--- config.mk ---
export PLATFORM = asap7
export DESIGN_NAME = cpu_mc_param
export DESIGN_NICKNAME = d
export VERILOG_FILES = /design/src/rtl/cpu_mc_param.sv
export SDC_FILE = /design/constraint.sdc
export NUM_CORES = 2
export LEC_CHECK = 0
export ABC_AREA = 1
export BUFFER_PORTS_ARGS = -buffer_cell BUFx3_ASAP7_75t_R
export CAP_MARGIN = 10
export CORE_MARGIN = 1.5
export CORE_UTILIZATION = 64
export CORNER = TC
export CTS_CLUSTER_DIAMETER = 30
export CTS_CLUSTER_SIZE = 14
export DETAILED_ROUTE_END_ITERATION = 10
export PLACE_DENSITY = 0.83
export SKIP_LAST_GASP = 1
export SYNTH_ARGS = -nofsm -noshare
export SYNTH_HDL_FRONTEND = slang
export SYNTH_SLANG_ARGS = --single-unit
--- constraint.sdc ---
# times in ps, capacitances in fF
create_clock -name clk -period 3990 [get_ports clk]
set_clock_uncertainty 15 [all_clocks]
set_input_delay 199.5 -clock clk [delete_from_list [all_inputs] [get_ports clk]]
set_output_delay 199.5 -clock clk [all_outputs]
set_load 2 [all_outputs]
--- src/rtl/cpu_mc_param.sv ---
// Parametrised multi-cycle CPU core with req/ack instruction and data ports.
// Instructions move through FETCH, DECODE, EXEC, MEM and WB. HLT or an undefined opcode stops the core.
module cpu_mc_param #(
    parameter int            DW       = 32,
    parameter int            AW       = 10,
    parameter logic [AW-1:0] RESET_PC = '0
) (
    input  logic          clk,
    input  logic          rst,
    output logic          imem_req,
    output logic [AW-1:0] imem_addr,
    input  logic [31:0]   imem_rdata,
    input  logic          imem_ack,
    output logic          dmem_req,
    output logic          dmem_we,
    output logic [AW-1:0] dmem_addr,
    output logic [DW-1:0] dmem_wdata,
    input  logic [DW-1:0] dmem_rdata,
    input  logic          dmem_ack,
    output logic          halted,
    output logic          illegal,
    output logic          retire,
    output logic [AW-1:0] pc_out
);

    localparam logic [5:0] OP_ADD   = 6'd0;
    localparam logic [5:0] OP_SUB   = 6'd1;
    localparam logic [5:0] OP_AND   = 6'd2;
    localparam logic [5:0] OP_OR    = 6'd3;
    localparam logic [5:0] OP_LST   = 6'd4;
    localparam logic [5:0] OP_RST   = 6'd5;
    localparam logic [5:0] OP_LW    = 6'd6;
    localparam logic [5:0] OP_ST    = 6'd7;
    localparam logic [5:0] OP_ADDI  = 6'd8;
    localparam logic [5:0] OP_SUBI  = 6'd9;
    localparam logic [5:0] OP_BEQZ  = 6'd10;
    localparam logic [5:0] OP_BNEQZ = 6'd11;
    localparam logic [5:0] OP_HLT   = 6'd63;

    typedef enum logic [2:0] {
        S_FETCH,
        S_DECODE,
        S_EXEC,
        S_MEM,
        S_WB,
        S_HALT
    } state_t;

    state_t        state, state_n;
    logic [AW-1:0] pc, pc_n;
    logic [31:0]   ir;
    logic [DW-1:0] a, b, imm, aluout, mdr;
    logic [DW-1:0] rf [32];

    logic [5:0]    op;
    logic [4:0]    rs, rt, rd;
    logic [DW-1:0] rs_val, rt_val, imm_n, alu_n, wr_data;
    logic [4:0]    wr_addr;
    logic          wr_en, retire_n, illegal_n, legal, is_branch, taken;

    assign op  = ir[31:26];
    assign rs  = ir[25:21];
    assign rt  = ir[20:16];
    assign rd  = ir[15:11];

    assign rs_val = (rs == 5'd0) ? '0 : rf[rs];
    assign rt_val = (rt == 5'd0) ? '0 : rf[rt];
    assign imm_n  = DW'($signed(ir[15:0]));

    assign legal     = (op <= OP_BNEQZ) || (op == OP_HLT);
    assign is_branch = (op == OP_BEQZ) || (op == OP_BNEQZ);
    assign taken     = (op == OP_BEQZ) ? (a == '0) : (a != '0);

    assign imem_addr  = pc;
    assign pc_out     = pc;
    assign dmem_addr  = aluout[AW-1:0];
    assign dmem_wdata = b;

    always_comb begin
        alu_n = a + imm;
        case (op)
            OP_ADD:  alu_n = a + b;
            OP_SUB:  alu_n = a - b;
            OP_AND:  alu_n = a & b;
            OP_OR:   alu_n = a | b;
            OP_LST:  alu_n = a << b;
            OP_RST:  alu_n = a >> b;
            OP_SUBI: alu_n = a - imm;
            default: alu_n = a + imm;
        endcase
    end

    always_comb begin
        state_n   = state;
        pc_n      = pc;
        wr_en     = 1'b0;
        wr_addr   = rt;
        wr_data   = (op == OP_LW) ? mdr : aluout;
        retire_n  = 1'b0;
        illegal_n = illegal;
        case (state)
            S_FETCH: begin
                if (imem_req && imem_ack) state_n = S_DECODE;
            end
            S_DECODE: begin
                if (op == OP_HLT) begin
                    state_n  = S_HALT;
                    retire_n = 1'b1;
                end else if (!legal) begin
                    state_n   = S_HALT;
                    illegal_n = 1'b1;
                end else begin
                    state_n = S_EXEC;
                end
            end
            S_EXEC: begin
                if (is_branch) begin
                    pc_n     = taken ? pc + imm[AW-1:0] : pc + AW'(1);
                    retire_n = 1'b1;
                    state_n  = S_FETCH;
                end else begin
                    pc_n    = pc + AW'(1);
                    state_n = (op == OP_LW || op == OP_ST) ? S_MEM : S_WB;
                end
            end
            S_MEM: begin
                if (dmem_req && dmem_ack) begin
                    if (op == OP_ST) begin
                        retire_n = 1'b1;
                        state_n  = S_FETCH;
                    end else begin
                        state_n = S_WB;
                    end
                end
            end
            S_WB: begin
                wr_en    = 1'b1;
                wr_addr  = (op <= OP_RST) ? rd : rt;
                retire_n = 1'b1;
                state_n  = S_FETCH;
            end
            default: state_n = S_HALT;
        endcase
    end

    // Handshake and status outputs are registered from the next state.
    always_ff @(posedge clk or posedge rst) begin
        if (rst) begin
            state    <= S_FETCH;
            pc       <= RESET_PC;
            ir       <= '0;
            a        <= '0;
            b        <= '0;
            imm      <= '0;
            aluout   <= '0;
            mdr      <= '0;
            imem_req <= 1'b0;
            dmem_req <= 1'b0;
            dmem_we  <= 1'b0;
            halted   <= 1'b0;
            illegal  <= 1'b0;
            retire   <= 1'b0;
            for (int i = 0; i < 32; i++) rf[i] <= '0;
        end else begin
            state    <= state_n;
            pc       <= pc_n;
            imem_req <= (state_n == S_FETCH);
            dmem_req <= (state_n == S_MEM);
            dmem_we  <= (state_n == S_MEM) && (op == OP_ST);
            halted   <= (state_n == S_HALT);
            illegal  <= illegal_n;
            retire   <= retire_n;
            if (state == S_FETCH && imem_req && imem_ack) ir <= imem_rdata;
            if (state == S_DECODE) begin
                a   <= rs_val;
                b   <= rt_val;
                imm <= imm_n;
            end
            if (state == S_EXEC) aluout <= alu_n;
            if (state == S_MEM && dmem_req && dmem_ack) mdr <= dmem_rdata;
            if (wr_en && wr_addr != 5'd0) rf[wr_addr] <= wr_data;
        end
    end

endmodule
Word-level counts from Yosys, hierarchy flattened

Cells that the tools add are included.

Add/sub/neg operators: 6
Multiply operators: 0
Div/mod/pow operators: 0
$lt $le $gt $ge: 6
Equal/unequal tests: 17
Shift operators: 2
Muxes and demuxes: 32
Bitwise operators: 7
Reductions and logical operators: 21

Operators by type and width:

| kind                                                                  | count |
|---|---|
| 1024-bit bitwise mux                                                  | 1 |
| 32-bit binary-select mux with 5-bit select                            | 2 |
| 32-bit two-way mux                                                    | 8 |
| 32-bit one-hot mux with 7 select lines                                | 1 |
| 32-bit demux with 5-bit select                                        | 1 |
| 32-bit adder                                                          | 2 |
| 32-bit subtractor                                                     | 2 |
| 32-bit bitwise AND                                                    | 1 |
| 32-bit logical NOT                                                    | 1 |
| 32-bit bitwise OR                                                     | 1 |
| 32-bit nonzero test                                                   | 1 |
| 32-bit by 32-bit << shifter with 32-bit output                        | 1 |
| 32-bit by 32-bit right shift with 32-bit output                       | 1 |
| 6-bit by 3-bit equality test with 1-bit output, second input constant | 4 |
| 3-bit two-way mux                                                     | 7 |
| 10-bit two-way mux                                                    | 2 |
| 6-bit by 4-bit equality test with 1-bit output, second input constant | 3 |
| 6-bit greater-or-equal comparator, second input constant              | 3 |
| 5-bit inverter with 6-bit output                                      | 3 |
| 3-bit one-hot mux with 5 select lines                                 | 1 |
| 6-bit by 2-bit equality test with 1-bit output, second input constant | 2 |
| 10-bit by 1-bit adder with 10-bit output, second input constant       | 1 |
| 10-bit adder                                                          | 1 |
| 5-bit logical NOT                                                     | 2 |
| 18 further kinds                                                      | 39 |

Register bits: 1,219
Latch bits: 0
Bits in writable memories: 0
Memory bits (read-only): 0
Output and inout bits: 68
Word-level logic and storage cells: 137
Memories kept: 0

Depth between registers and ports, before layout

Depth in word-level cells: 9
Gate-level depth with buffers: 21

Least setup slack after synthesis

Ideal clock, no wire load.

Path type: register to register
From: reg ir[31]
To: reg aluout[28]
Arrival time: 488.8 ps
Data required time: 3,951.9 ps
Slack: 3,463.1 ps
Stages on the path, launching flop included: 19
Buffers on the path: 2
Clock period less this slack: 526.9 ps
Cells stage by stage: DFFASRHQNx1 NAND2x2 NOR2x2 BUFx6f NAND2x2 BUFx3 OAI22x1 NOR2x1 NAND2x1 FAx1 AND3x1 OAI21x1 OAI21x1 AOI21x1 INVx1 NAND2x1 NAND3x1 NAND3x1 AOI21x1

Cells in the longest elaborated chain, start to end: 2
Elaborated cells on any way between the ends: 8
Those cells by class: eq/ne: 6; mux: 1; reduce/logical: 1

RTL lines:

| item                                                                   | RTL line | RTL |
|---|---|---|
| from (decl)                                                            | 51       | `logic [31:0] ir;` |
| from (signal assigned)                                                 | 173      | `if (state == S_FETCH && imem_req && imem_ack) ir <= imem_rdata;` |
| 6-bit by 4-bit equality test with 1-bit output (tied with other cells) | 81       | `case (op)` |
| 32-bit one-hot mux with 7 select lines *                               | 81       |  |
| to (signal assigned)                                                   | 179      | `if (state == S_EXEC) aluout <= alu_n;` |
| to (decl)                                                              | 52       | `logic [DW-1:0] a, b, imm, aluout, mdr;` |

Mark *: on every way between the ends. The rest lies on a longest branch, timed or not.
A chain may end at the register's enable or synchronous reset.

==> results_tabular.tex <==
\begin{tabular}{lr}
\hline
Metric & Value \\
\hline
\multicolumn{2}{l}{\textbf{Timing}} \\
RSZ-0062 raised after global routing & false \\
Post-route minimum period & 779 ps \\
Hold slack final & 43.4 ps \\
Final slew viol count & 140 \\
Maximum clock frequency & 1280 MHz \\
Post-route fraction of the period consumed by the critical path & 19.5\% \\
Tightest Pin Transition & 379 ps \\
Hold violation count in the final report & 0 \\
Setup TNS & 0 ps \\
Final setup violating endpoints & 0 \\
Worst setup slack after layout & 3211 ps \\
Worst slew margin & -18.5\% \\
\multicolumn{2}{l}{\textbf{Routing}} \\
Total wirelength of the detailed-routed design & 36.8 mm \\
Number of nets with antenna violations after detailed routing & 0 \\
M4 wire length & 8.12 mm \\
Detailed-route vias per instance & 9.33 \\
M3 wire length & 17.3 mm \\
Violation count after the first detailed-route iteration & 3174 \\
DRC errors left & 0 \\
Number of iterations in the first detailed-routing pass & 5 \\
Wire length per cell & 3.51 um \\
Detailed-routing wirelength on M2 & 9.53 mm \\
Detailed-route via count & 97800 \\
\multicolumn{2}{l}{\textbf{Power and ir drop}} \\
VDD IR-drop max & 0.000663 V \\
Leakage power total & 1200 nW \\
Power density of the placed cells & 456 mW/mm\^{}2 \\
\multicolumn{2}{l}{\textbf{Synthesis}} \\
Number of warnings issued by yosys & 1 \\
Register bit count reported by yosys & 1187 \\
Dominant cell type by area after synthesis & DFFASRHQNx1\_ASAP7\_75t\_R \\
Share of the synthesized area in the top cell type & 37.2\% \\
Number of instances in the synthesized netlist & 9397 \\
Mean Syn Cell Area & 0.129 sq um \\
Most used standard cells in the synthesized netlist & AO21x1\_ASAP7\_75t\_R, OA21x2\_ASAP7\_75t\_R, NAND2x1\_ASAP7\_75t\_R, DFFASRHQNx1\_ASAP7\_75t\_R, BUFx2\_ASAP7\_75t\_R \\
Synth area leaders & DFFASRHQNx1\_ASAP7\_75t\_R, OA21x2\_ASAP7\_75t\_R, AO21x1\_ASAP7\_75t\_R \\
Sequential fraction of the synthesis area & 37.2\% \\
Post-Synthesis Cell Area & 0.00121 sq mm \\
Async set or reset register ratio after synthesis & 100\% \\
Most frequently used cell type in the post-synthesis netlist & AO21x1\_ASAP7\_75t\_R \\
Most common flop cell mapped by yosys & DFFASRHQNx1\_ASAP7\_75t\_R \\
Count of different cell masters after synthesis & 43 \\
\multicolumn{2}{l}{\textbf{Min path}} \\
Number of instances on the worst hold path & 1 \\
Origin of the worst min-delay path & imem\_addr[2]\$\_DFFE\_PP0P\_ \\
Class of the tightest hold or removal check & reg -> reg \\
Hold worst-path end & imem\_addr[2]\$\_DFFE\_PP0P\_ \\
\multicolumn{2}{l}{\textbf{Setup path}} \\
Count of cells along the worst register-to-register path & 9 \\
Critical path class & in -> async \\
Register-to-register setup slack & 3217 ps \\
Start of the worst register-to-register path & ir[21]\$\_DFFE\_PP0P\_ \\
Element type at the critical path end & async pin \\
Crit path max fanout & 66 \\
CP Launch Type & primary input \\
Critical Path RT & 4093 ps \\
Endpoint of the lowest-slack register-to-register path & a[14]\$\_DFFE\_PP0P\_ \\
Arrival @ worst endpoint & 882 ps \\
\multicolumn{2}{l}{\textbf{Die}} \\
Area of the core region & 0.00188 sq mm \\
Starting utilization of the core area & 64.5\% \\
Floorplan row count & 160 \\
Overall die height & 46.5 um \\
IO Count & 136 \\
Die footprint & 0.00216 sq mm \\
Die outline width & 46.5 um \\
\multicolumn{2}{l}{\textbf{Global route}} \\
Largest net degree at the start of global routing & 167 \\
Wire length of the first global-routing pass & 52.4 mm \\
Overflow after GRT & 0 \\
All-layer global routing usage & 19.6\% \\
Vias in the first global route & 84000 \\
\multicolumn{2}{l}{\textbf{Clocking}} \\
Setup bufs post-CTS & 0 \\
Clock tree from TritonCTS & built \\
Number of CTS-inserted buffers & 94 \\
Post-CTS Hold Fix Bufs & 0 \\
H-tree levels & 3 \\
Insertion delay of the later-clocked pin in the worst-skew pair & 108 ps \\
Total clock sinks & 1187 \\
Register clock-pin slew on the reported worst setup and hold paths & 13 ps \\
PostCTS Resize Cnt & 0 \\
CTS max path bufs & 3 \\
CTS root buffer & BUFx16f\_ASAP7\_75t\_R \\
\multicolumn{2}{l}{\textbf{Place}} \\
Placed cell area & 0.00124 sq mm \\
Worst-case setup slack after placement & 3172 ps \\
Count of buffers from port buffering & 135 \\
Hpwl dp & 23.3 mm \\
Final weighted congestion in routability-driven placement & 0.710 \\
\multicolumn{2}{l}{\textbf{Finish}} \\
Fraction of layout cells with a size suffix above 1 & 20.2\% \\
Total inserted antenna cells & 0 \\
Layout overhead on the synthesized area & 5.77\% \\
Final net count & 10100 \\
Final cell area excluding filler cells & 0.00128 sq mm \\
\multicolumn{2}{l}{\textbf{Outcome}} \\
Status & complete, but fails checks \\
Failing checks & slew limit \\
\multicolumn{2}{l}{\textbf{Flow run}} \\
Max Cap Violations & 0 \\
\hline
\end{tabular}
-- worst max-delay path, cell delays in order --
cell	delay [ps]
BUFx3_ASAP7_75t_R	16
INVx4_ASAP7_75t_R	42
BUFx3_ASAP7_75t_R	84
BUFx3_ASAP7_75t_R	99
BUFx3_ASAP7_75t_R	97
BUFx3_ASAP7_75t_R	93
BUFx3_ASAP7_75t_R	110
-- routing by layer --
metal	vias up	global-route usage, %	part of all wire (%)
M5	80	5.64	4.7
M3	11900	38.7	47
M2	52200	42.7	26
M7	-	0	0.0054
M6	2	0.116	0.25
M4	1270	9.77	22
M1	32400	-	-
-- layout by cell type, fill, tap and decap left out, types with 3 or more instances in the layout --
master / instances
OA211x2_ASAP7_75t_R: 24
AOI22x1_ASAP7_75t_R: 5
OAI21x1_ASAP7_75t_R: 337
NAND2x1_ASAP7_75t_R: 1403
BUFx16f_ASAP7_75t_R: 9
BUFx10_ASAP7_75t_R: 8
AO221x1_ASAP7_75t_R: 303
NAND3x1_ASAP7_75t_R: 59
FAx1_ASAP7_75t_R: 9
AND5x1_ASAP7_75t_R: 6
AND3x1_ASAP7_75t_R: 281
XOR2x2_ASAP7_75t_R: 52
AOI211x1_ASAP7_75t_R: 8
DFFASRHQNx1_ASAP7_75t_R: 1187
AO32x1_ASAP7_75t_R: 44
OR4x1_ASAP7_75t_R: 6
NOR2x2_ASAP7_75t_R: 16
AND2x2_ASAP7_75t_R: 90
OR3x1_ASAP7_75t_R: 143
INVx4_ASAP7_75t_R: 10
INVx3_ASAP7_75t_R: 4
OAI22x1_ASAP7_75t_R: 15
AO21x1_ASAP7_75t_R: 1584
INVx1_ASAP7_75t_R: 508
OR2x2_ASAP7_75t_R: 7
BUFx24_ASAP7_75t_R: 90
AO22x1_ASAP7_75t_R: 49
NOR2x1_ASAP7_75t_R: 586
AOI21x1_ASAP7_75t_R: 287
BUFx3_ASAP7_75t_R: 200
NOR3x1_ASAP7_75t_R: 23
AND4x1_ASAP7_75t_R: 7
NAND2x2_ASAP7_75t_R: 25
OA21x2_ASAP7_75t_R: 1425
INVx2_ASAP7_75t_R: 12
BUFx6f_ASAP7_75t_R: 51
CKINVDCx12_ASAP7_75t_R: 3
TIEHIx1_ASAP7_75t_R: 1187
-- report_power, final --
part / total (mW) / internal, mW / switching, mW / leakage [nW]
Sequential: 0.196 / 0.196 / 0 / 171
Combinational: 0.0186 / 0.00184 / 0.0158 / 960
Clock: 0.370 / 0.233 / 0.137 / 68.4
-- area by class of cell --
cell class / instances / area [sq um]
timing repair buffer: 262 / 28.1
multi-input combinational: 6802 / 672
fill: 9359 / 598
tap: 401 / 11.7
clock inverter: 6 / 1.98
inverter: 534 / 24.1
sequential: 1187 / 450
clock buffer: 96 / 40.7
tie: 1187 / 51.9
-- flip-flops by register name, summed over array words and instances (netlist names) --
signal      count
mdr            32
imm            16
a              32
dmem_req        1
rf            992
imem_addr      10
illegal         1
halted          1
ir             32
dmem_we         1
imem_req        1
retire          1
dmem_wdata     32
state           3
aluout         32
-- cells by family after synthesis --
family,synth area share (%)
flops,37.2
simple gates,19.9
buf+inv,7.32
xor+xnor,0.715
compound gates,34.7
other cells,0.00361
fa+ha+maj,0.185
-- per-stage QoR --
stage	utilization (%)	cells	total power, mW
4_1_cts	68.1	10500	0.581
3_3_place_gp	65.8	10400	0.218
6_report	68.2	10500	0.584
2_1_floorplan	-	10600	0.216
3_5_place_dp	65.8	10400	0.218
5_1_grt	68.2	10500	0.594
-- worst max path at each step --
stage | to | from | slack [ps] | cells after the start
floorplan | a[0]$_DFFE_PP0P_ | rst | 437 | 1
detailed placement | rf[452]$_DFFE_PP0P_ | rst | 3172 | 7
global route | rf[227]$_DFFE_PP0P_ | rst | 3190 | 7
CTS | rf[227]$_DFFE_PP0P_ | rst | 3280 | 7
global placement | rf[164]$_DFFE_PP0P_ | rst | 3178 | 7
finish | rf[227]$_DFFE_PP0P_ | rst | 3211 | 7
No activity file was read; power rests on OpenSTA's default activity.
